## src/rtl/druaga_input_pkg.sv

```systemverilog
// Shared constants for the Druaga input conditioning block: PS/2 scan codes,
// joystick bit positions, key register slots and the coin FSM state type.
package druaga_input_pkg;

    localparam logic [8:0] SC_UP        = 9'h075;
    localparam logic [8:0] SC_DOWN      = 9'h072;
    localparam logic [8:0] SC_LEFT      = 9'h06B;
    localparam logic [8:0] SC_RIGHT     = 9'h074;
    localparam logic [8:0] SC_SPACE     = 9'h029;
    localparam logic [8:0] SC_CTRL      = 9'h014;
    localparam logic [8:0] SC_F1        = 9'h005;
    localparam logic [8:0] SC_F2        = 9'h006;
    localparam logic [8:0] SC_START1    = 9'h016;
    localparam logic [8:0] SC_START2    = 9'h01E;
    localparam logic [8:0] SC_COIN1     = 9'h02E;
    localparam logic [8:0] SC_COIN2     = 9'h036;
    localparam logic [8:0] SC_P2_UP     = 9'h02D;
    localparam logic [8:0] SC_P2_DOWN   = 9'h02B;
    localparam logic [8:0] SC_P2_LEFT   = 9'h023;
    localparam logic [8:0] SC_P2_RIGHT  = 9'h034;
    localparam logic [8:0] SC_P2_TRIG1  = 9'h01C;
    localparam logic [8:0] SC_P2_TRIG2  = 9'h01B;

    localparam int JB_RIGHT  = 0;
    localparam int JB_LEFT   = 1;
    localparam int JB_DOWN   = 2;
    localparam int JB_UP     = 3;
    localparam int JB_TRIG1  = 4;
    localparam int JB_TRIG2  = 5;
    localparam int JB_START1 = 6;
    localparam int JB_START2 = 7;
    localparam int JB_COIN   = 8;

    localparam int NUM_KEYS = 18;
    localparam logic [4:0] K_UP        = 5'd0;
    localparam logic [4:0] K_DOWN      = 5'd1;
    localparam logic [4:0] K_LEFT      = 5'd2;
    localparam logic [4:0] K_RIGHT     = 5'd3;
    localparam logic [4:0] K_TRIG1     = 5'd4;
    localparam logic [4:0] K_TRIG2     = 5'd5;
    localparam logic [4:0] K_F1        = 5'd6;
    localparam logic [4:0] K_F2        = 5'd7;
    localparam logic [4:0] K_START1    = 5'd8;
    localparam logic [4:0] K_START2    = 5'd9;
    localparam logic [4:0] K_COIN1     = 5'd10;
    localparam logic [4:0] K_COIN2     = 5'd11;
    localparam logic [4:0] K_P2_UP     = 5'd12;
    localparam logic [4:0] K_P2_DOWN   = 5'd13;
    localparam logic [4:0] K_P2_LEFT   = 5'd14;
    localparam logic [4:0] K_P2_RIGHT  = 5'd15;
    localparam logic [4:0] K_P2_TRIG1  = 5'd16;
    localparam logic [4:0] K_P2_TRIG2  = 5'd17;

    typedef enum logic [1:0] {
        IDLE     = 2'd0,
        PULSE    = 2'd1,
        WAIT_REL = 2'd2
    } coin_state_t;

    typedef struct packed {
        logic       hit;
        logic [4:0] idx;
    } key_slot_t;

    // Arrow keys are matched on the low byte only, so both the extended and
    // the keypad variants drive the same direction.
    function automatic key_slot_t key_lookup(input logic [8:0] code);
        key_slot_t r;
        r.hit = 1'b1;
        r.idx = K_UP;
        if (code[7:0] == SC_UP[7:0])         r.idx = K_UP;
        else if (code[7:0] == SC_DOWN[7:0])  r.idx = K_DOWN;
        else if (code[7:0] == SC_LEFT[7:0])  r.idx = K_LEFT;
        else if (code[7:0] == SC_RIGHT[7:0]) r.idx = K_RIGHT;
        else begin
            case (code)
                SC_SPACE:    r.idx = K_TRIG1;
                SC_CTRL:     r.idx = K_TRIG2;
                SC_F1:       r.idx = K_F1;
                SC_F2:       r.idx = K_F2;
                SC_START1:   r.idx = K_START1;
                SC_START2:   r.idx = K_START2;
                SC_COIN1:    r.idx = K_COIN1;
                SC_COIN2:    r.idx = K_COIN2;
                SC_P2_UP:    r.idx = K_P2_UP;
                SC_P2_DOWN:  r.idx = K_P2_DOWN;
                SC_P2_LEFT:  r.idx = K_P2_LEFT;
                SC_P2_RIGHT: r.idx = K_P2_RIGHT;
                SC_P2_TRIG1: r.idx = K_P2_TRIG1;
                SC_P2_TRIG2: r.idx = K_P2_TRIG2;
                default:     r.hit = 1'b0;
            endcase
        end
        return r;
    endfunction

    // Reorders joystick bits into the core's {trig2, trig1, left, down, right, up}.
    function automatic logic [5:0] joy_to_inp(input logic [5:0] j);
        return {j[JB_TRIG2], j[JB_TRIG1], j[JB_LEFT], j[JB_DOWN], j[JB_RIGHT], j[JB_UP]};
    endfunction

endpackage

```

## src/rtl/druaga_input_cond_if.sv

```systemverilog
// Bundle of raw controller inputs and conditioned core-facing outputs.
interface druaga_input_cond_if;
    logic [10:0] PS2_KEY;
    logic [15:0] JOY1;
    logic [15:0] JOY2;
    logic        CABINET;
    logic        VBLK;
    logic [5:0]  INP0;
    logic [5:0]  INP1;
    logic [2:0]  INP2;

    modport master (
        output PS2_KEY, JOY1, JOY2, CABINET, VBLK,
        input  INP0, INP1, INP2
    );

    modport slave (
        input  PS2_KEY, JOY1, JOY2, CABINET, VBLK,
        output INP0, INP1, INP2
    );
endinterface

```

## src/rtl/coin_pulse.sv

```systemverilog
// Converts a coin request into one pulse lasting COIN_FRAMES VBLK rising edges,
// then locks out until the request is released.
module coin_pulse
    import druaga_input_pkg::*;
#(
    parameter int COIN_FRAMES = 4,
    parameter int CNT_W       = 4
) (
    input  logic MCLK,
    input  logic RESET,
    input  logic req,
    input  logic vblk_rise,
    output logic pulse
);
    coin_state_t      state_q, state_d;
    logic [CNT_W-1:0] cnt_q, cnt_d;
    logic             pulse_q, pulse_d;

    always_comb begin
        state_d = state_q;
        cnt_d   = cnt_q;
        case (state_q)
            IDLE: begin
                if (req) begin
                    state_d = PULSE;
                    cnt_d   = CNT_W'(COIN_FRAMES);
                end
            end
            // The request is not looked at here, so a release or re-press
            // can neither shorten nor extend the pulse.
            PULSE: begin
                if (vblk_rise) begin
                    cnt_d = cnt_q - CNT_W'(1);
                    if (cnt_q == CNT_W'(1)) state_d = WAIT_REL;
                end
            end
            WAIT_REL: begin
                if (!req) state_d = IDLE;
            end
            default: state_d = IDLE;
        endcase
        pulse_d = (state_d == PULSE);
    end

    always_ff @(posedge MCLK) begin
        if (RESET) begin
            state_q <= IDLE;
            cnt_q   <= '0;
            pulse_q <= 1'b0;
        end else begin
            state_q <= state_d;
            cnt_q   <= cnt_d;
            pulse_q <= pulse_d;
        end
    end

    assign pulse = pulse_q;
endmodule

```

## src/rtl/druaga_input_cond.sv

```systemverilog
// Druaga input conditioning: PS/2 key decode, joystick merge with cabinet
// mapping, and frame-timed coin pulses, all registered toward the core.
module druaga_input_cond
    import druaga_input_pkg::*;
#(
    parameter int COIN_FRAMES = 4,
    parameter int CNT_W       = 4
) (
    input  logic               MCLK,
    input  logic               RESET,
    druaga_input_cond_if.slave bus
);
    logic                tog_q, tog_d;
    logic                vblk_q, vblk_d;
    logic [NUM_KEYS-1:0] key_q, key_d;
    logic [5:0]          inp0_q, inp0_d;
    logic [5:0]          inp1_q, inp1_d;
    logic [1:0]          start_q, start_d;
    logic                key_ev, vblk_rise;
    logic                req1, req2, pulse1, pulse2;
    logic [5:0]          p1_raw, p2_raw;
    key_slot_t           slot;
    logic                unused_joy_hi;

    assign unused_joy_hi = ^{bus.JOY1[15:9], bus.JOY2[15:9]};

    always_comb begin
        tog_d     = bus.PS2_KEY[10];
        vblk_d    = bus.VBLK;
        key_ev    = bus.PS2_KEY[10] ^ tog_q;
        vblk_rise = bus.VBLK & ~vblk_q;
        slot      = key_lookup(bus.PS2_KEY[8:0]);

        key_d = key_q;
        if (key_ev && slot.hit) begin
            for (int i = 0; i < NUM_KEYS; i++) begin
                if (slot.idx == 5'(i)) key_d[i] = bus.PS2_KEY[9];
            end
        end

        // Upright cabinets share one set of controls, so P2 also drives P1.
        p2_raw = {key_q[K_P2_TRIG2], key_q[K_P2_TRIG1], key_q[K_P2_LEFT],
                  key_q[K_P2_DOWN], key_q[K_P2_RIGHT], key_q[K_P2_UP]}
               | joy_to_inp(bus.JOY2[5:0]);
        p1_raw = {key_q[K_TRIG2], key_q[K_TRIG1], key_q[K_LEFT],
                  key_q[K_DOWN], key_q[K_RIGHT], key_q[K_UP]}
               | joy_to_inp(bus.JOY1[5:0])
               | (bus.CABINET ? 6'b0 : p2_raw);

        inp0_d  = p1_raw;
        inp1_d  = p2_raw;
        start_d = {key_q[K_F2] | key_q[K_START2] | bus.JOY1[JB_START2] | bus.JOY2[JB_START2],
                   key_q[K_F1] | key_q[K_START1] | bus.JOY1[JB_START1] | bus.JOY2[JB_START1]};
        req1    = key_q[K_F1] | key_q[K_COIN1] | bus.JOY1[JB_COIN];
        req2    = key_q[K_F2] | key_q[K_COIN2] | bus.JOY2[JB_COIN];
    end

    // Edge trackers load the live input even in reset so nothing fires right after it.
    always_ff @(posedge MCLK) begin
        tog_q  <= tog_d;
        vblk_q <= vblk_d;
        if (RESET) begin
            key_q   <= '0;
            inp0_q  <= '0;
            inp1_q  <= '0;
            start_q <= '0;
        end else begin
            key_q   <= key_d;
            inp0_q  <= inp0_d;
            inp1_q  <= inp1_d;
            start_q <= start_d;
        end
    end

    coin_pulse #(.COIN_FRAMES(COIN_FRAMES), .CNT_W(CNT_W)) u_coin1 (
        .MCLK      (MCLK),
        .RESET     (RESET),
        .req       (req1),
        .vblk_rise (vblk_rise),
        .pulse     (pulse1)
    );

    coin_pulse #(.COIN_FRAMES(COIN_FRAMES), .CNT_W(CNT_W)) u_coin2 (
        .MCLK      (MCLK),
        .RESET     (RESET),
        .req       (req2),
        .vblk_rise (vblk_rise),
        .pulse     (pulse2)
    );

    assign bus.INP0 = inp0_q;
    assign bus.INP1 = inp1_q;
    assign bus.INP2 = {pulse1 | pulse2, start_q};
endmodule

```

## src/flat_wrapper.sv

```systemverilog
// flat-port wrapper written by rule: the top's interface ports become plain ports
module druaga_input_cond_flat import druaga_input_pkg::*;
#(
    parameter int COIN_FRAMES = 4,
    parameter int CNT_W       = 4
)
  (MCLK, RESET, bus_PS2_KEY, bus_JOY1, bus_JOY2, bus_CABINET, bus_VBLK, bus_INP0, bus_INP1, bus_INP2);
  druaga_input_cond_if bus_i ();
  input  logic MCLK;
  input  logic RESET;
  input wire logic [$bits(bus_i.PS2_KEY)-1:0] bus_PS2_KEY;
  input wire logic [$bits(bus_i.JOY1)-1:0] bus_JOY1;
  input wire logic [$bits(bus_i.JOY2)-1:0] bus_JOY2;
  input wire logic [$bits(bus_i.CABINET)-1:0] bus_CABINET;
  input wire logic [$bits(bus_i.VBLK)-1:0] bus_VBLK;
  output wire logic [$bits(bus_i.INP0)-1:0] bus_INP0;
  output wire logic [$bits(bus_i.INP1)-1:0] bus_INP1;
  output wire logic [$bits(bus_i.INP2)-1:0] bus_INP2;
  assign bus_i.PS2_KEY = bus_PS2_KEY;
  assign bus_i.JOY1 = bus_JOY1;
  assign bus_i.JOY2 = bus_JOY2;
  assign bus_i.CABINET = bus_CABINET;
  assign bus_i.VBLK = bus_VBLK;
  assign bus_INP0 = bus_i.INP0;
  assign bus_INP1 = bus_i.INP1;
  assign bus_INP2 = bus_i.INP2;
  druaga_input_cond #(.COIN_FRAMES(COIN_FRAMES), .CNT_W(CNT_W)) u_core (.MCLK(MCLK), .RESET(RESET), .bus(bus_i));
endmodule
```

## config.mk

```make
export PLATFORM = asap7
export DESIGN_NAME = druaga_input_cond_flat
export DESIGN_NICKNAME = d
export VERILOG_FILES = /design/src/rtl/druaga_input_pkg.sv /design/src/rtl/druaga_input_cond_if.sv /design/src/rtl/coin_pulse.sv /design/src/rtl/druaga_input_cond.sv /design/src/flat_wrapper.sv
export SDC_FILE = /design/constraint.sdc
export NUM_CORES = 1
export LEC_CHECK = 0
export BUFFER_PORTS_ARGS = -buffer_cell BUFx2_ASAP7_75t_R
export CORE_MARGIN = 2
export CORE_UTILIZATION = 57
export CORNER = WC
export DETAILED_ROUTE_END_ITERATION = 6
export PLACE_DENSITY_LB_ADDON = 0.1
export SETUP_SLACK_MARGIN = 40.0
export SLEW_MARGIN = 10
export SYNTH_ARGS = -nofsm -noshare
export SYNTH_HDL_FRONTEND = slang
export SYNTH_SLANG_ARGS = --single-unit
```

## constraint.sdc

```tcl
# times in ps, capacitances in fF
create_clock -name MCLK -period 520 [get_ports MCLK]
set_clock_uncertainty 10 [all_clocks]
set_input_delay 26 -clock MCLK [delete_from_list [all_inputs] [get_ports MCLK]]
set_output_delay 26 -clock MCLK [all_outputs]
set_load 5 [all_outputs]
```

## asap7_excerpts/config.mk

```make
# From asap7/config.mk (excerpt)
# A value set with ?= is a default, which the design's own settings replace.
export DONT_USE_CELLS          = *x1p*_ASAP7* *xp*_ASAP7*
export DONT_USE_CELLS          += SDF* ICG*
export PLACE_DENSITY ?= 0.60
export MIN_ROUTING_LAYER       ?= M2
export MIN_CLK_ROUTING_LAYER   ?= M4
export MAX_ROUTING_LAYER       ?= M7
```

## asap7_excerpts/tech.lef

```lef
# From asap7/lef/asap7_tech_1x_201209.lef (excerpt)
LAYER M2
  TYPE ROUTING ;
  DIRECTION HORIZONTAL ;
  WIDTH 0.018 ;
  PITCH 0.045 0.036 ;
END M2
LAYER M3
  TYPE ROUTING ;
  DIRECTION VERTICAL ;
  PITCH 0.036 ;
  WIDTH 0.018 ;
END M3
LAYER M4
  TYPE ROUTING ;
  DIRECTION HORIZONTAL ;
  PITCH 0.048 ;
  WIDTH 0.024 ;
END M4
LAYER M5
  TYPE ROUTING ;
  DIRECTION VERTICAL ;
  PITCH 0.048 ;
  WIDTH 0.024 ;
END M5
LAYER M6
  TYPE ROUTING ;
  DIRECTION HORIZONTAL ;
  PITCH 0.064 ;
  WIDTH 0.032 ;
END M6
LAYER M7
  TYPE ROUTING ;
  DIRECTION VERTICAL ;
  PITCH 0.064 ;
  WIDTH 0.032 ;
  TYPE ROUTING ;
  DIRECTION VERTICAL ;
END M7
# From asap7/lef/asap7sc7p5t_28_R_1x_220121a.lef (excerpt)
SITE asap7sc7p5t
  CLASS CORE ;
  SIZE 0.054 BY 0.270 ;
END asap7sc7p5t
```

## asap7_excerpts/setRC.tcl

```tcl
# From asap7/setRC.tcl (excerpt)
# kohm/um and fF/um, for estimates until the routed wires are extracted.
set_layer_rc -layer M2 -resistance 4.62311E-02 -capacitance 1.84542E-01
set_layer_rc -layer M3 -resistance 3.63251E-02 -capacitance 1.53955E-01
set_layer_rc -layer M4 -resistance 2.03083E-02 -capacitance 1.89434E-01
set_layer_rc -layer M5 -resistance 1.93005E-02 -capacitance 1.71593E-01
set_layer_rc -layer M6 -resistance 1.18619E-02 -capacitance 1.76146E-01
set_layer_rc -layer M7 -resistance 1.25311E-02 -capacitance 1.47030E-01
set_wire_rc -signal -resistance 3.23151E-02 -capacitance 1.73323E-01
set_wire_rc -clock -resistance 5.13971E-02 -capacitance 1.44549E-01
```

## asap7_excerpts/cells.lib

```liberty
/* An excerpt, not the whole library; the values are those that the flow read. Cells: for some kinds
   of gate, the type with the most total area after synthesis (run 1). It also covers part of the
   worst setup path after layout (run 1). Delay tables are given for some arcs of that path, cut to
   the rows and columns near its slews and loads. Where several tables fit an arc's edges, the
   slowest sets its delay; tables that set no delay on this path are left out. All files have the
   units and conditions of the first. Everything else is left out. */
/* asap7/lib/NLDM/asap7sc7p5t_AO_RVT_SS_nldm_211120.lib.gz */
library (asap7sc7p5t_AO_RVT_SS_nldm_211120) {
  delay_model : table_lookup;
  capacitive_load_unit (1,ff);
  leakage_power_unit : "1pW";
  time_unit : "1ps";
  voltage_unit : "1V";
  nom_temperature : 100;
  nom_voltage : 0.63;
  operating_conditions (PVT_0P63V_100C) {
    process : 1;
    temperature : 100;
    voltage : 0.63;
  }
  cell (AOI221x1_ASAP7_75t_R) {
    area : 0.20412;
    leakage_power () {
      value : 1776.63;
    }
    pin (Y) {
      direction : output;
      function : "(!A1 * !B1 * !C) + (!A1 * !B2 * !C) + (!A2 * !B1 * !C) + (!A2 * !B2 * !C)";
    }
    pin (A1) {
      direction : input;
      capacitance : 0.820883;
      rise_capacitance : 0.808829;
      fall_capacitance : 0.820883;
    }
    pin (A2) {
      direction : input;
      capacitance : 0.775728;
      rise_capacitance : 0.771825;
      fall_capacitance : 0.775728;
    }
    pin (B1) {
      direction : input;
      capacitance : 0.822134;
      rise_capacitance : 0.813827;
      fall_capacitance : 0.822134;
    }
    pin (B2) {
      direction : input;
      capacitance : 0.782233;
      rise_capacitance : 0.77932;
      fall_capacitance : 0.782233;
    }
    pin (C) {
      direction : input;
      capacitance : 0.816621;
      rise_capacitance : 0.816621;
      fall_capacitance : 0.814927;
    }
  }
}
/* asap7/lib/NLDM/asap7sc7p5t_INVBUF_RVT_SS_nldm_220122.lib.gz */
library (asap7sc7p5t_INVBUF_RVT_SS_nldm_211120) {
  cell (INVx1_ASAP7_75t_R) {
    area : 0.04374;
    leakage_power () {
      value : 707.158;
    }
    pin (Y) {
      direction : output;
      function : "!A";
    }
    pin (A) {
      direction : input;
      capacitance : 0.578766;
      rise_capacitance : 0.578766;
      fall_capacitance : 0.578112;
    }
  }
}
/* asap7/lib/NLDM/asap7sc7p5t_OA_RVT_SS_nldm_211120.lib.gz */
library (asap7sc7p5t_OA_RVT_SS_nldm_211120) {
  lu_table_template (delay_template_7x7_x1) {
    variable_1 : input_net_transition;
    variable_2 : total_output_net_capacitance;
  }
  cell (OA211x2_ASAP7_75t_R) {
    area : 0.11664;
    pin (Y) {
      direction : output;
      function : "(A1 * B * C) + (A2 * B * C)";
      timing () {
        related_pin : "A2";
        timing_sense : positive_unate;
        timing_type : combinational;
        cell_rise (delay_template_7x7_x1) {
          index_1 ("40, 80");
          index_2 ("2.88, 5.76");
          values ( \
            "54.2805, 65.1626", \
            "64.9339, 75.8598" \
          );
        }
      }
    }
    pin (A1) {
      direction : input;
      capacitance : 0.452518;
      rise_capacitance : 0.450054;
      fall_capacitance : 0.452518;
    }
    pin (A2) {
      direction : input;
      capacitance : 0.481403;
      rise_capacitance : 0.481403;
      fall_capacitance : 0.480953;
    }
    pin (B) {
      direction : input;
      capacitance : 0.364942;
      rise_capacitance : 0.364942;
      fall_capacitance : 0.359935;
    }
    pin (C) {
      direction : input;
      capacitance : 0.375156;
      rise_capacitance : 0.375156;
      fall_capacitance : 0.368269;
    }
  }
  cell (OA21x2_ASAP7_75t_R) {
    area : 0.10206;
    leakage_power () {
      value : 2495.68;
    }
    pin (Y) {
      direction : output;
      function : "(A1 * B) + (A2 * B)";
    }
    pin (A1) {
      direction : input;
      capacitance : 0.513005;
      rise_capacitance : 0.508331;
      fall_capacitance : 0.513005;
    }
    pin (A2) {
      direction : input;
      capacitance : 0.542924;
      rise_capacitance : 0.542924;
      fall_capacitance : 0.542145;
    }
    pin (B) {
      direction : input;
      capacitance : 0.531608;
      rise_capacitance : 0.531608;
      fall_capacitance : 0.525547;
    }
  }
}
/* asap7/lib/NLDM/asap7sc7p5t_SEQ_RVT_SS_nldm_220123.lib */
library (asap7sc7p5t_SEQ_RVT_SS_nldm_220123) {
  lu_table_template (delay_template_7x7) {
    variable_1 : input_net_transition;
    variable_2 : total_output_net_capacitance;
  }
  cell (DFFHQNx1_ASAP7_75t_R) {
    area : 0.2916;
    leakage_power () {
      value : 3148.24;
    }
    pin (QN) {
      direction : output;
      function : "IQN";
      timing () {
        related_pin : "CLK";
        timing_sense : non_unate;
        timing_type : rising_edge;
        cell_fall (delay_template_7x7) {
          index_1 ("20, 40, 80");
          index_2 ("1.44, 2.88, 5.76");
          values ( \
            "82.6789, 95.7604, 114.813", \
            "89.5065, 102.591, 121.647", \
            "100.137, 113.216, 132.27" \
          );
        }
      }
    }
    pin (CLK) {
      direction : input;
      capacitance : 0.446638;
      rise_capacitance : 0.446567;
      fall_capacitance : 0.446638;
    }
    pin (D) {
      direction : input;
      capacitance : 0.524726;
      rise_capacitance : 0.524726;
      fall_capacitance : 0.518657;
    }
    ff (IQN,IQNN) {
      clocked_on : "CLK";
      next_state : "!D";
    }
  }
}
/* asap7/lib/NLDM/asap7sc7p5t_SIMPLE_RVT_SS_nldm_211120.lib.gz */
library (asap7sc7p5t_SIMPLE_RVT_SS_nldm_211120) {
  lu_table_template (delay_template_7x7_x1) {
    variable_1 : input_net_transition;
    variable_2 : total_output_net_capacitance;
  }
  cell (AND2x2_ASAP7_75t_R) {
    area : 0.08748;
    pin (Y) {
      direction : output;
      function : "(A * B)";
      timing () {
        related_pin : "B";
        timing_sense : positive_unate;
        timing_type : combinational;
        cell_rise (delay_template_7x7_x1) {
          index_1 ("10, 20, 40");
          index_2 ("1.44, 2.88");
          values ( \
            "29.6422, 35.3243", \
            "32.8624, 38.5289", \
            "39.1545, 44.7979" \
          );
        }
      }
    }
    pin (A) {
      direction : input;
      capacitance : 0.447496;
      rise_capacitance : 0.447496;
      fall_capacitance : 0.437154;
    }
    pin (B) {
      direction : input;
      capacitance : 0.490388;
      rise_capacitance : 0.489888;
      fall_capacitance : 0.490388;
    }
  }
  cell (AND3x1_ASAP7_75t_R) {
    area : 0.08748;
    pin (Y) {
      direction : output;
      function : "(A * B * C)";
      timing () {
        related_pin : "C";
        timing_sense : positive_unate;
        timing_type : combinational;
        cell_rise (delay_template_7x7_x1) {
          index_1 ("10, 20, 40");
          index_2 ("0.72, 1.44, 2.88");
          values ( \
            "35.3801, 41.2775, 51.5243", \
            "37.4584, 43.3285, 53.571", \
            "41.2338, 47.1267, 57.3482" \
          );
        }
      }
    }
    pin (A) {
      direction : input;
      capacitance : 0.548668;
      rise_capacitance : 0.547046;
      fall_capacitance : 0.548668;
    }
    pin (B) {
      direction : input;
      capacitance : 0.511133;
      rise_capacitance : 0.511133;
      fall_capacitance : 0.501984;
    }
    pin (C) {
      direction : input;
      capacitance : 0.510343;
      rise_capacitance : 0.510343;
      fall_capacitance : 0.499426;
    }
  }
  cell (NAND2x1_ASAP7_75t_R) {
    area : 0.08748;
    pin (Y) {
      direction : output;
      function : "(!A) + (!B)";
      timing () {
        related_pin : "A";
        timing_sense : negative_unate;
        timing_type : combinational;
        cell_rise (delay_template_7x7_x1) {
          index_1 ("40, 80");
          index_2 ("1.44, 2.88");
          values ( \
            "32.5429, 42.1174", \
            "44.0199, 56.3233" \
          );
        }
      }
    }
    pin (A) {
      direction : input;
      capacitance : 0.924899;
      rise_capacitance : 0.924899;
      fall_capacitance : 0.89242;
    }
    pin (B) {
      direction : input;
      capacitance : 0.924444;
      rise_capacitance : 0.924352;
      fall_capacitance : 0.924444;
    }
  }
  cell (OR2x2_ASAP7_75t_R) {
    area : 0.08748;
    pin (Y) {
      direction : output;
      function : "(A) + (B)";
      timing () {
        related_pin : "A";
        timing_sense : positive_unate;
        timing_type : combinational;
        cell_rise (delay_template_7x7_x1) {
          index_1 ("20, 40");
          index_2 ("1.44, 2.88");
          values ( \
            "32.0433, 37.4156", \
            "39.2447, 44.5833" \
          );
        }
      }
    }
    pin (A) {
      direction : input;
      capacitance : 0.473034;
      rise_capacitance : 0.464643;
      fall_capacitance : 0.473034;
    }
    pin (B) {
      direction : input;
      capacitance : 0.486821;
      rise_capacitance : 0.486821;
      fall_capacitance : 0.485815;
    }
  }
  cell (XNOR2x2_ASAP7_75t_R) {
    area : 0.16038;
    pin (Y) {
      direction : output;
      function : "(A * B) + (!A * !B)";
      timing () {
        related_pin : "B";
        timing_sense : positive_unate;
        timing_type : combinational;
        when : "A";
        cell_rise (delay_template_7x7_x1) {
          index_1 ("20, 40");
          index_2 ("1.44, 2.88");
          values ( \
            "36.9733, 42.9081", \
            "43.8652, 49.7639" \
          );
        }
      }
    }
    pin (A) {
      direction : input;
      capacitance : 0.902191;
      rise_capacitance : 0.901377;
      fall_capacitance : 0.902191;
    }
    pin (B) {
      direction : input;
      capacitance : 0.858791;
      rise_capacitance : 0.858791;
      fall_capacitance : 0.773648;
    }
  }
}
```

# Use of the excerpt's cells after synthesis (run 1)
[synth_cell_usage]
columns = ["cell_type", "n", "total_area_um2"]
rows = [
  ["DFFHQNx1", 46, 13.414],
  ["AOI221x1", 12, 2.449],
  ["INVx1", 48, 2.100],
  ["OA21x2", 20, 2.041],
  ["AND3x1", 22, 1.925],
  ["AND2x2", 16, 1.400],
  ["OA211x2", 12, 1.400],
  ["NAND2x1", 11, 0.962],
  ["XNOR2x2", 5, 0.802],
  ["OR2x2", 3, 0.262],
  ["other types (33)", 141, 15.921],
  ["total", 336, 42.676],
]

# Worst setup path after layout (run 1), arc by arc
# With extracted wires. A load is pins plus wire; the timer also models wire resistance, so a delay can differ from the table's value at that load.
[layout_launch]
path_kind = "register to register"
launch_clk_at_ps = 84.9
[layout_arcs]
columns = ["cell_type", "pins", "edges", "wire_delay_in_ps", "in_slew_ps", "fanout", "load_fF", "arc_delay_ps", "t_out_ps"]
rows = [
  ["DFFHQNx1", "CLK->QN", "rise->fall", 0.0, 72.3, 3, 2.81, 110.4, 195.3],
  ["NAND2x1", "A->Y", "fall->rise", 0.2, 54.6, 2, 1.65, 38.2, 233.8],
  ["OA211x2", "A2->Y", "rise->rise", 0.1, 42.6, 4, 2.92, 55.0, 289.0],
  ["OR2x2", "A->Y", "rise->rise", 0.3, 33.7, 3, 2.13, 39.5, 328.8],
  ["AND2x2", "B->Y", "rise->rise", 0.1, 22.4, 2, 1.60, 34.2, 363.1],
  ["AND3x1", "C->Y", "rise->rise", 0.1, 20.6, 1, 0.96, 39.5, 402.7],
  ["XNOR2x2", "B->Y", "rise->rise", 0.1, 24.5, 1, 0.51, 34.7, 437.4],
  ["AND2x2", "B->Y", "rise->rise", 0.0, 13.7, 1, 0.60, 27.5, 464.9],
]
[layout_path_end]
t_arrival_ps = 465.0
required_time_ps = 576.2
slack_ps = 111.2

==> reports/results.ini, run 1 <==
[setup_path]
worst_ep_arrival_time_ps=465
end_kind=register
cp_data_required_time_ps=576
rr_worst_depth=7
critPathMaxFanout=4
cp-start-kind=register
path_class=reg -> reg

[cts]
cts_resized=0
numCtsBuffers=5
clk_pin_slew_worst_paths_ps=73
cts_tree=built
clock_latency_ps=85
root_buffer=BUFx2
htreeDepth=2
cts.sinks=46
cts_buffer_depth=2

[floorplan]
io-pin-count=62
rows=31
initial_core_util=0.594
dieArea_um2=160
die_h_um=12.7
fp.dieW_um=12.7
coreArea_um2=71.9

[cells_and_area]
final_nets=458
n_fill_cell=381
antenna_cells=0
drive_above_1_share=0.427
area_growth_syn_to_layout_pct=17.1
fin_cells=474

[worst_hold_path]
hold_path_depth=5
hp-class=in -> reg

[place]
dp_cells=429
place_congestion=0.561
io_buffers=47
hpwl_um=632

[detailed_routing]
route.detailed.drc=0
wire_per_inst_um=1.73
vias=3155
dr_wl_m3_um=388
wl_m2_um=320
drt-pass1-iter-count=4
wl_um=822
ant_nets=0
m4_length_um=78
via_per_inst=6.66
drt_iter0_drc=83

[logic_synthesis]
synthDistinctLibCells=43
synth_comb_area_leader=simple AND/OR/NAND/NOR gates
yosysSeqAreaShare=0.314
synth_flop_cell=DFFHQNx1
synthSimpleGateAreaFrac=0.299
synthAdderAreaFrac=0
async_flop_share=0
synth_cells=336
syn_area_um2=42.7
synth-xor-area-share=0.0266
synth_compound_area_frac=0.247
synth_warnings=1
synth-seq-cells=46
synth_nets=383
syn_area_per_cell_um2=0.127

[power_and_ir_drop]
powerDensity_mw_per_mm2=3920
p_leak_nw=594
vdd_drop_max_mv=1.47

[sta]
fin_crit_sh=0.786
timing.slew.headroom=0.291
rsz0062_at_grt=false
fin_crit_ps=409
hold_viol_final=0
tightest_slew_ps=227
slew_viol_final=0
setup_viol=0
fmax_mhz=2450
setup_tns_ps=0

[status]
outcome=finished, final reports clean

[global_route]
grt_use_total=0.0620
grt_overflow=0
grt_pass1_wl_um=1370
first_global_vias=2946
grt_max_degree=23

[job]
maxCapViolCount=0

registers in the layout, summed over array words and instances, names as in the netlist:
signal	count
u_core.vblk_q	1
u_core.u_coin2.cnt_q	4
u_core.u_coin1.state_q	1
u_core.start_q	2
u_core.key_q	18
u_core.bus.INP1	6
u_core.bus.INP0	6
u_core.u_coin2.state_q	2
u_core.tog_q	1
u_core.u_coin1.cnt_q	4
u_core.u_coin1.pulse	1
area by class of cell:
| type | instances | area [µm²] | area share |
|---|---|---|---|
| timing repair buffer | 88 | 6.44 | 0.129 |
| inverter | 51 | 2.33 | 0.0467 |
| tap | 62 | 1.81 | 0.0362 |
| sequential | 46 | 13.4 | 0.268 |
| clock inverter | 1 | 0.321 | 0.00642 |
| clock buffer | 7 | 1.24 | 0.0248 |
| multi-input combinational | 219 | 24.4 | 0.489 |
critical path: stages, from the launching register on:
cell	delay, ps
DFFHQNx1	110
NAND2x1	38
OA211x2	55
OR2x2	39
AND2x2	34
AND3x1	39
XNOR2x2	35
AND2x2	28
logic make-up after synthesis:
family / count (synthesis)
AOI/OAI and AO/OA: 79
xor gates and xnor gates: 7
buffers and inverters: 71
DFF: 46
and+or+nand+nor: 133
stage by stage:
stage	hold WS, ps	worst slack, ps	power, W	util	area, µm²
detailed placement	29.5	37.6	0.000127	0.636	45.7
global placement	28.8	40.8	0.000126	0.636	45.7
floorplan	-0.0225	76.0	0.000120	-	42.7
finish	7.31	111	0.000196	0.695	50.0
CTS	0.954	113	0.000196	0.690	49.6
global route	2.14	98.4	0.000202	0.695	50.0
cells in the mapped netlist (4+ instances only):
master | number | share of area
OA211x2 | 12 | 0.033
AND3x1 | 22 | 0.045
OR4x1 | 13 | 0.031
OAI21x1 | 6 | 0.016
BUFx6f | 12 | 0.041
AOI21x1 | 8 | 0.022
AND2x2 | 16 | 0.033
INVx1 | 48 | 0.049
NAND2x1 | 11 | 0.023
DFFHQNx1 | 46 | 0.31
OA21x2 | 20 | 0.048
OR3x1 | 21 | 0.043
AOI221x1 | 12 | 0.057
NOR2x1 | 19 | 0.039
XNOR2x2 | 5 | 0.019
BUFx2 | 5 | 0.0085
AO21x1 | 7 | 0.014
AND4x2 | 4 | 0.011
AND4x1 | 11 | 0.026
routing by layer:
metal  vias up  part of all wire  track usage
M7           -                 0            0
M6           0                 0            0
M5           0             0.041       0.0203
M4          27             0.095       0.0195
M3         149              0.47        0.120
M2        1647              0.39        0.142
M1        1332                 -            -
cell usage in the layout (no fill, tap or decap), types with 4 or more instances in the layout:
cell type and instances:
NOR2x1 19, OR4x1 13, AOI221x1 12, BUFx2 91
AND4x1 11, XNOR2x2 5, AND3x1 22, AO21x1 7
INVx1 48, OAI21x1 6, AND4x2 4, OA211x2 12
OR3x1 21, DFFHQNx1 46, AOI21x1 8, AND2x2 16
NAND2x1 11, OA21x2 20
power breakdown:
| part | leakage [nW] | total [W] | internal (W) | switching, W |
|---|---|---|---|---|
| logic | 443 | 0.0000392 | 0.0000191 | 0.0000196 |
| registers | 125 | 0.0000880 | 0.0000855 | 0.00000237 |
| clock network | 26.4 | 0.0000687 | 0.0000394 | 0.0000293 |
what timing repair did:
action / CTS / global route
endpoints found under the setup margin: 0 / 0
setup buffers: 0 / 0
hold endpoints to repair: 20 / 6
hold buffers: 32 / 5
final timing paths:
path                        start                       to  slack (ps)
setup reg to reg  u_core.key_q[6]  u_core.u_coin1.cnt_q[3]         111
setup / recovery  u_core.key_q[6]  u_core.u_coin1.cnt_q[3]         111
hold reg to reg   u_core.key_q[2]          u_core.key_q[2]          71
hold / removal        bus_CABINET       u_core.bus.INP0[2]           7
No activity file was read; power rests on OpenSTA's default activity.
==> run 2: changes to the inputs <==
==> constraint.sdc (replaced) <==
# times in ps, capacitances in fF
create_clock -name MCLK -period 410 [get_ports MCLK]
set_clock_uncertainty 10 [all_clocks]
set_input_delay 20.5 -clock MCLK [delete_from_list [all_inputs] [get_ports MCLK]]
set_output_delay 20.5 -clock MCLK [all_outputs]
set_load 5 [all_outputs]
==> run 2 against run 1 <==
Die area stayed put. Via count is 14% higher. Cell area is 14% higher. Global-route usage is 0.84 points higher. Setup slack worse by 85 ps. Flip-flop and latch count stayed put. Maximum frequency is 6.6% higher. Combinational power is 54% higher. Clock power is 28% higher.
==> reports/results.ini, run 2 (same netlist as run 1, synthesis figures left out) <==
[cts]
cts_buffer_depth=2  ; unchanged
cts_tree=built  ; unchanged
clk_pin_slew_worst_paths_ps=74  ; was 73 ps
htreeDepth=2  ; unchanged
clock_latency_ps=89  ; was 85 ps
numCtsBuffers=5  ; unchanged
cts.sinks=46  ; unchanged
root_buffer=BUFx2  ; unchanged

[status]
outcome=finished, final reports clean  ; unchanged

[setup_path]
worst_path_largest_cell_delay_ps=98  ; was 110 ps
worst_ep_arrival_time_ps=449  ; was 465 ps
cp_data_required_time_ps=476  ; was 576 ps
cp-start-kind=register  ; unchanged
crit_buf_inv=3  ; was 0
critPathLaunch=u_core.u_coin2.state_q[0]  ; was u_core.key_q[6]
cp_top_family=compound AO/OA/AOI/OAI gates  ; was simple AND/OR/NAND/NOR gates
cp_common_cell=BUFx3  ; was AND2x2
path_class=reg -> reg  ; unchanged
critPathMaxFanout=3  ; was 4
path_cells=BUFx3 > OA211x2 > OA21x2 > BUFx3 > XOR2x2 > OR3x1 > INVx1  ; was NAND2x1 > OA211x2 > OR2x2 > AND2x2 > AND3x1 > XNOR2x2 > AND2x2
end_kind=register  ; unchanged
cp_slowest_cell=DFFHQNx1  ; unchanged
timing.rr.start=u_core.u_coin2.state_q[0]  ; was u_core.key_q[6]

[power_and_ir_drop]
powerDensity_mw_per_mm2=4550  ; was 3920 mW/mm²
p_leak_nw=740  ; was 594 nW
vdd_drop_max_mv=1.62  ; was 1.47 mV

[global_route]
grt_pass1_wl_um=1550  ; was 1370 µm
first_global_vias=3412  ; was 2,946
grt_overflow=0  ; unchanged
grt_use_total=0.0704  ; was 0.0620
grt_max_degree=23  ; unchanged

[detailed_routing]
wl_um=947  ; was 822 µm
via_per_inst=6.51  ; was 6.66
ant_nets=0  ; unchanged
route.detailed.drc=0  ; unchanged
wire_per_inst_um=1.71  ; was 1.73 µm
drt-pass1-iter-count=4  ; unchanged
vias=3606  ; was 3,155
drt_iter0_drc=79  ; was 83

[floorplan]
fp.dieW_um=12.7  ; unchanged
io-pin-count=62  ; unchanged
die_h_um=12.7  ; unchanged
coreArea_um2=71.9  ; unchanged
dieArea_um2=160  ; unchanged
rows=31  ; unchanged
initial_core_util=0.594  ; unchanged

[cells_and_area]
fin_util=0.794  ; was 0.695
largest_register_ffs=18  ; unchanged
final_common_cell=BUFx2  ; unchanged
largest_register=u_core.key_q  ; unchanged
final_cell_mix=BUFx2, INVx1, DFFHQNx1  ; unchanged
area_growth_syn_to_layout_pct=33.7  ; was 17.1%
antenna_cells=0  ; unchanged
drive_above_1_share=0.528  ; was 0.427
fin_cells=554  ; was 474
final_nets=538  ; was 458
n_fill_cell=358  ; was 381

[worst_hold_path]
hp-class=in -> reg  ; unchanged
hp-start=bus_CABINET  ; unchanged

[sta]
fin_crit_sh=0.935  ; was 0.786
timing.slew.headroom=0.276  ; was 0.291
hold_viol_final=0  ; unchanged
tightest_slew_ps=232  ; was 227 ps
fmax_mhz=2610  ; was 2450 MHz
setup_tns_ps=0  ; unchanged
rsz0062_at_grt=true  ; was false
setup_viol=0  ; unchanged
fin_crit_ps=383  ; was 409 ps
slew_viol_final=0  ; unchanged

[job]
maxCapViolCount=0  ; unchanged

[place]
dp_cells=484  ; was 429
io_buffers=47  ; unchanged
place_congestion=0.583  ; was 0.561
hpwl_um=683  ; was 632 µm

run 2: layout make-up:
class | count | area (µm²) | area share
Clock buffer | 7 | 1.24 | 0.0217
Clock inverter | 1 | 0.321 | 0.00562
Inverter | 51 | 2.36 | 0.0414
Multi-Input combinational cell | 221 | 25.1 | 0.441
Sequential cell | 46 | 13.4 | 0.235
Tap cell | 62 | 1.81 | 0.0317
Timing Repair Buffer | 166 | 12.8 | 0.224
run 2: worst paths after layout:
check	slack, ps	cells past startpoint	endpoint
max reg2reg	27	7	u_core.u_coin2.cnt_q[1]
min	3	5	u_core.bus.INP0[2]
max	27	7	u_core.u_coin2.cnt_q[1]
min reg2reg	71	1	u_core.key_q[1]
run 2: where the power goes:
group          switching, W   total, W  internal (W)
logic             0.0000281  0.0000602     0.0000315
registers        0.00000281   0.000111      0.000108
clock network     0.0000382  0.0000882     0.0000499
total             0.0000691   0.000260      0.000190
run 2: metrics by stage:
step	cell area (µm²)	hold slack [ps]	power [W]	setup slack, ps
floorplan	43.0	-5.52	0.000152	-18.1
global placement	50.4	23.3	0.000166	-42.9
detailed placement	50.4	23.2	0.000166	-48.0
CTS	56.1	0.0381	0.000257	30.4
global route	57.0	0.319	0.000266	12.9
finish	57.0	2.99	0.000260	26.6
run 2: per-layer routing:
layer | global-route usage | vias up | wire length, µm
M1 | - | 1498 | -
M2 | 0.154 | 1890 | 372
M3 | 0.150 | 179 | 465
M4 | 0.0222 | 35 | 81
M5 | 0.0135 | 2 | 23
M6 | 0 | 2 | 0
M7 | 0 | - | 2
run 2: worst register-to-register path: stages, from the launching register on:
cell and delay, ps:
DFFHQNx1 98, BUFx3 37, OA211x2 57, OA21x2 43, BUFx3 30, XOR2x2 38
OR3x1 44, INVx1 15
run 2: what timing repair did:
action | CTS | global route
cloned | 1 | 1
hold endpoints to repair | 30 | 1
setup buffers | 11 | 6
resized for setup | 1 | 5
endpoints found under the setup margin | 17 | 9
hold buffers | 42 | 1
pin swaps | 4 | 10
==> run 3: changes to the inputs <==
--- a/config.mk
+++ b/config.mk
@@ -5,6 +5,7 @@
 export SDC_FILE = /design/constraint.sdc
 export NUM_CORES = 1
 export LEC_CHECK = 0
+export ABC_AREA = 1
 export BUFFER_PORTS_ARGS = -buffer_cell BUFx2_ASAP7_75t_R
 export CORE_MARGIN = 2
 export CORE_UTILIZATION = 57
==> run 3 against run 2 <==
Area after synthesis grew 1.1%. Hold slack gained 1.3 ps. Synthesized cell count grew 10%. Largest cell class unchanged. First-iteration DRC count shrank 23%.
==> reports/results.ini, run 3 <==
[power_and_ir_drop]
powerDensity_mw_per_mm2=4160  ; was 4550 mW/mm²
p_leak_nw=736  ; was 740 nW
vdd_drop_max_mv=1.85  ; was 1.62 mV

[cts]
numCtsBuffers=5  ; unchanged
cts_buffer_depth=2  ; unchanged
root_buffer=BUFx2  ; unchanged
clk_pin_slew_worst_paths_ps=72  ; was 74 ps
cts_tree=built  ; unchanged
cts.sinks=46  ; unchanged
htreeDepth=2  ; unchanged
clock_latency_ps=85  ; was 89 ps

[detailed_routing]
vias=3458  ; was 3,606
drt_iter0_drc=61  ; was 79
ant_nets=0  ; unchanged
route.detailed.drc=0  ; unchanged
m4_length_um=66  ; was 81 µm
wire_per_inst_um=1.55  ; was 1.71 µm
dr_wl_m3_um=456  ; was 465 µm
drt-pass1-iter-count=3  ; was 4
wl_um=905  ; was 947 µm
wl_m2_um=343  ; was 372 µm
via_per_inst=5.93  ; was 6.51

[cells_and_area]
drive_above_1_share=0.482  ; was 0.528
final_common_cell=BUFx2  ; unchanged
final_cell_mix=BUFx2, INVx1, DFFHQNx1  ; unchanged
fin_util=0.815  ; was 0.794
final_nets=567  ; was 538
antenna_cells=0  ; unchanged
largest_register=u_core.key_q  ; unchanged
area_growth_syn_to_layout_pct=36.5  ; was 33.7%
largest_register_ffs=18  ; unchanged

[logic_synthesis]
synth_area_leaders=DFFHQNx1, NOR2x1, AOI21x1  ; was DFFHQNx1, AOI221x1, INVx1
synth_nets=417  ; was 383
synthSimpleGateAreaFrac=0.371  ; was 0.299
synthDistinctLibCells=27  ; was 43
syn_area_um2=43.2  ; was 42.7 µm²
async_flop_share=0  ; unchanged
synth_cells=370  ; was 336
synth_area_leader_cell=DFFHQNx1  ; unchanged
yosysSeqAreaShare=0.311  ; was 0.314
syn_area_per_cell_um2=0.117  ; was 0.127 µm²
synth_top_area_frac=0.311  ; was 0.314
synth_top_cells_by_count=INVx1, NOR2x1, DFFHQNx1  ; was INVx1, DFFHQNx1, AND3x1
synth_compound_area_frac=0.215  ; was 0.247
synth-seq-cells=46  ; unchanged
synth.most_common_cell=INVx1  ; unchanged
synthAdderAreaFrac=0  ; unchanged
synth_comb_area_leader=simple AND/OR/NAND/NOR gates  ; unchanged
synth-xor-area-share=0.00372  ; was 0.0266
synth_flop_cell=DFFHQNx1  ; unchanged
synth_warnings=1  ; unchanged

[sta]
slew_viol_final=0  ; unchanged
worst_hold_slack_ps=4.33  ; was 2.99 ps
rsz0062_at_grt=true  ; unchanged
setup_viol=0  ; unchanged
fin_crit_sh=0.926  ; was 0.935
fin_crit_ps=380  ; was 383 ps
hold_viol_final=0  ; unchanged
fmax_mhz=2630  ; was 2610 MHz
tightest_slew_ps=189  ; was 232 ps
timing.slew.headroom=0.410  ; was 0.276

[global_route]
first_global_vias=3252  ; was 3,412
grt_use_total=0.0667  ; was 0.0704
grt_pass1_wl_um=1460  ; was 1550 µm
grt_overflow=0  ; unchanged
grt_max_degree=29  ; was 23

[setup_path]
rr_worst_depth=8  ; was 7
cp_data_required_time_ps=463  ; was 476 ps
path_class=reg -> reg  ; unchanged
cp-start-kind=register  ; unchanged
critPathMaxFanout=4  ; was 3
end_kind=register  ; unchanged
worst_ep_arrival_time_ps=433  ; was 449 ps

[place]
hpwl_um=650  ; was 683 µm
io_buffers=47  ; unchanged
place_congestion=0.553  ; was 0.583

[floorplan]
rows=31  ; unchanged
initial_core_util=0.597  ; was 0.594
fp.dieW_um=12.7  ; about the same
coreArea_um2=72.3  ; was 71.9 µm²
dieArea_um2=161  ; was 160 µm²
die_h_um=12.7  ; about the same
io-pin-count=62  ; unchanged

[worst_hold_path]
hold_path_depth=4  ; was 5
hp-class=in -> reg  ; unchanged

[job]
maxCapViolCount=0  ; unchanged

[status]
outcome=finished, final reports clean  ; unchanged

## run 3: what timing repair did
action / CTS / global route
setup endpoints to repair: 15 / 20
setup buffers: 12 / 7
pin swaps: 23 / 15
hold buffers: 53 / 1
hold endpoints to repair: 17 / 1
gates resized for setup: 17 / 32
## run 3: through the flow
| stage | area, µm² | setup TNS (ps) | setup WS [ps] | std cells | total power [W] |
|---|---|---|---|---|---|
| after floorplan | 43.5 | 0 | 9.79 | 370 | 0.000149 |
| after global placement | 50.5 | -802 | -50.2 | 502 | 0.000162 |
| after detailed placement | 50.5 | -921 | -59.6 | 502 | 0.000162 |
| after CTS | 57.2 | 0 | 28.4 | 575 | 0.000243 |
| after global routing | 58.9 | 0 | 21.1 | 583 | 0.000251 |
| final | 58.9 | 0 | 30.3 | 583 | 0.000245 |
## run 3: final cells by class
cell class	count	area, µm²
Clock buffer	7	1.01
Clock inverter	1	0.102
Fill cell	358	13.4
Inverter	75	3.70
Multi-Input combinational cell	239	27.2
Sequential cell	46	13.4
Tap cell	62	1.81
Timing Repair Buffer	153	11.7
## run 3: final timing paths
check                                 startpoint                       to  slack, ps
worst max-delay path             u_core.key_q[6]  u_core.u_coin1.cnt_q[3]         30
worst max register to register   u_core.key_q[6]  u_core.u_coin1.cnt_q[3]         30
worst min-delay path                 bus_JOY2[1]       u_core.bus.INP1[3]          4
worst min register to register  u_core.key_q[16]       u_core.bus.INP1[4]         76
## run 3: worst max-delay path, stage by stage, from the launching register on
cell and delay [ps]:
DFFHQNx1 97, NAND2x1 19, OA21x2 40, AND2x4 29, AO21x2 41, AND3x4 40
AND2x4 31, NAND2x1 15, AND3x1 36
## run 3: routing by layer
metal  part of all wire  GRT usage
M3                 0.50      0.141
M4                0.073     0.0172
M7                    0          0
M6                    0          0
M5                0.043     0.0182
M2                 0.38      0.145
## run 3: cell families after synthesis
| kind of cell | Yosys count |
|---|---|
| simple gates | 151 |
| compound gates | 87 |
| buf+inv | 85 |
| flops | 46 |
| xor+xnor | 1 |
## run 3: power breakdown
part / internal (W) / switching, W / leakage (nW) / total, W
Sequential: 0.000108 / 0.00000288 / 125 / 0.000111
Combinational: 0.0000282 / 0.0000310 / 590 / 0.0000598
Clock: 0.0000385 / 0.0000355 / 20.6 / 0.0000740
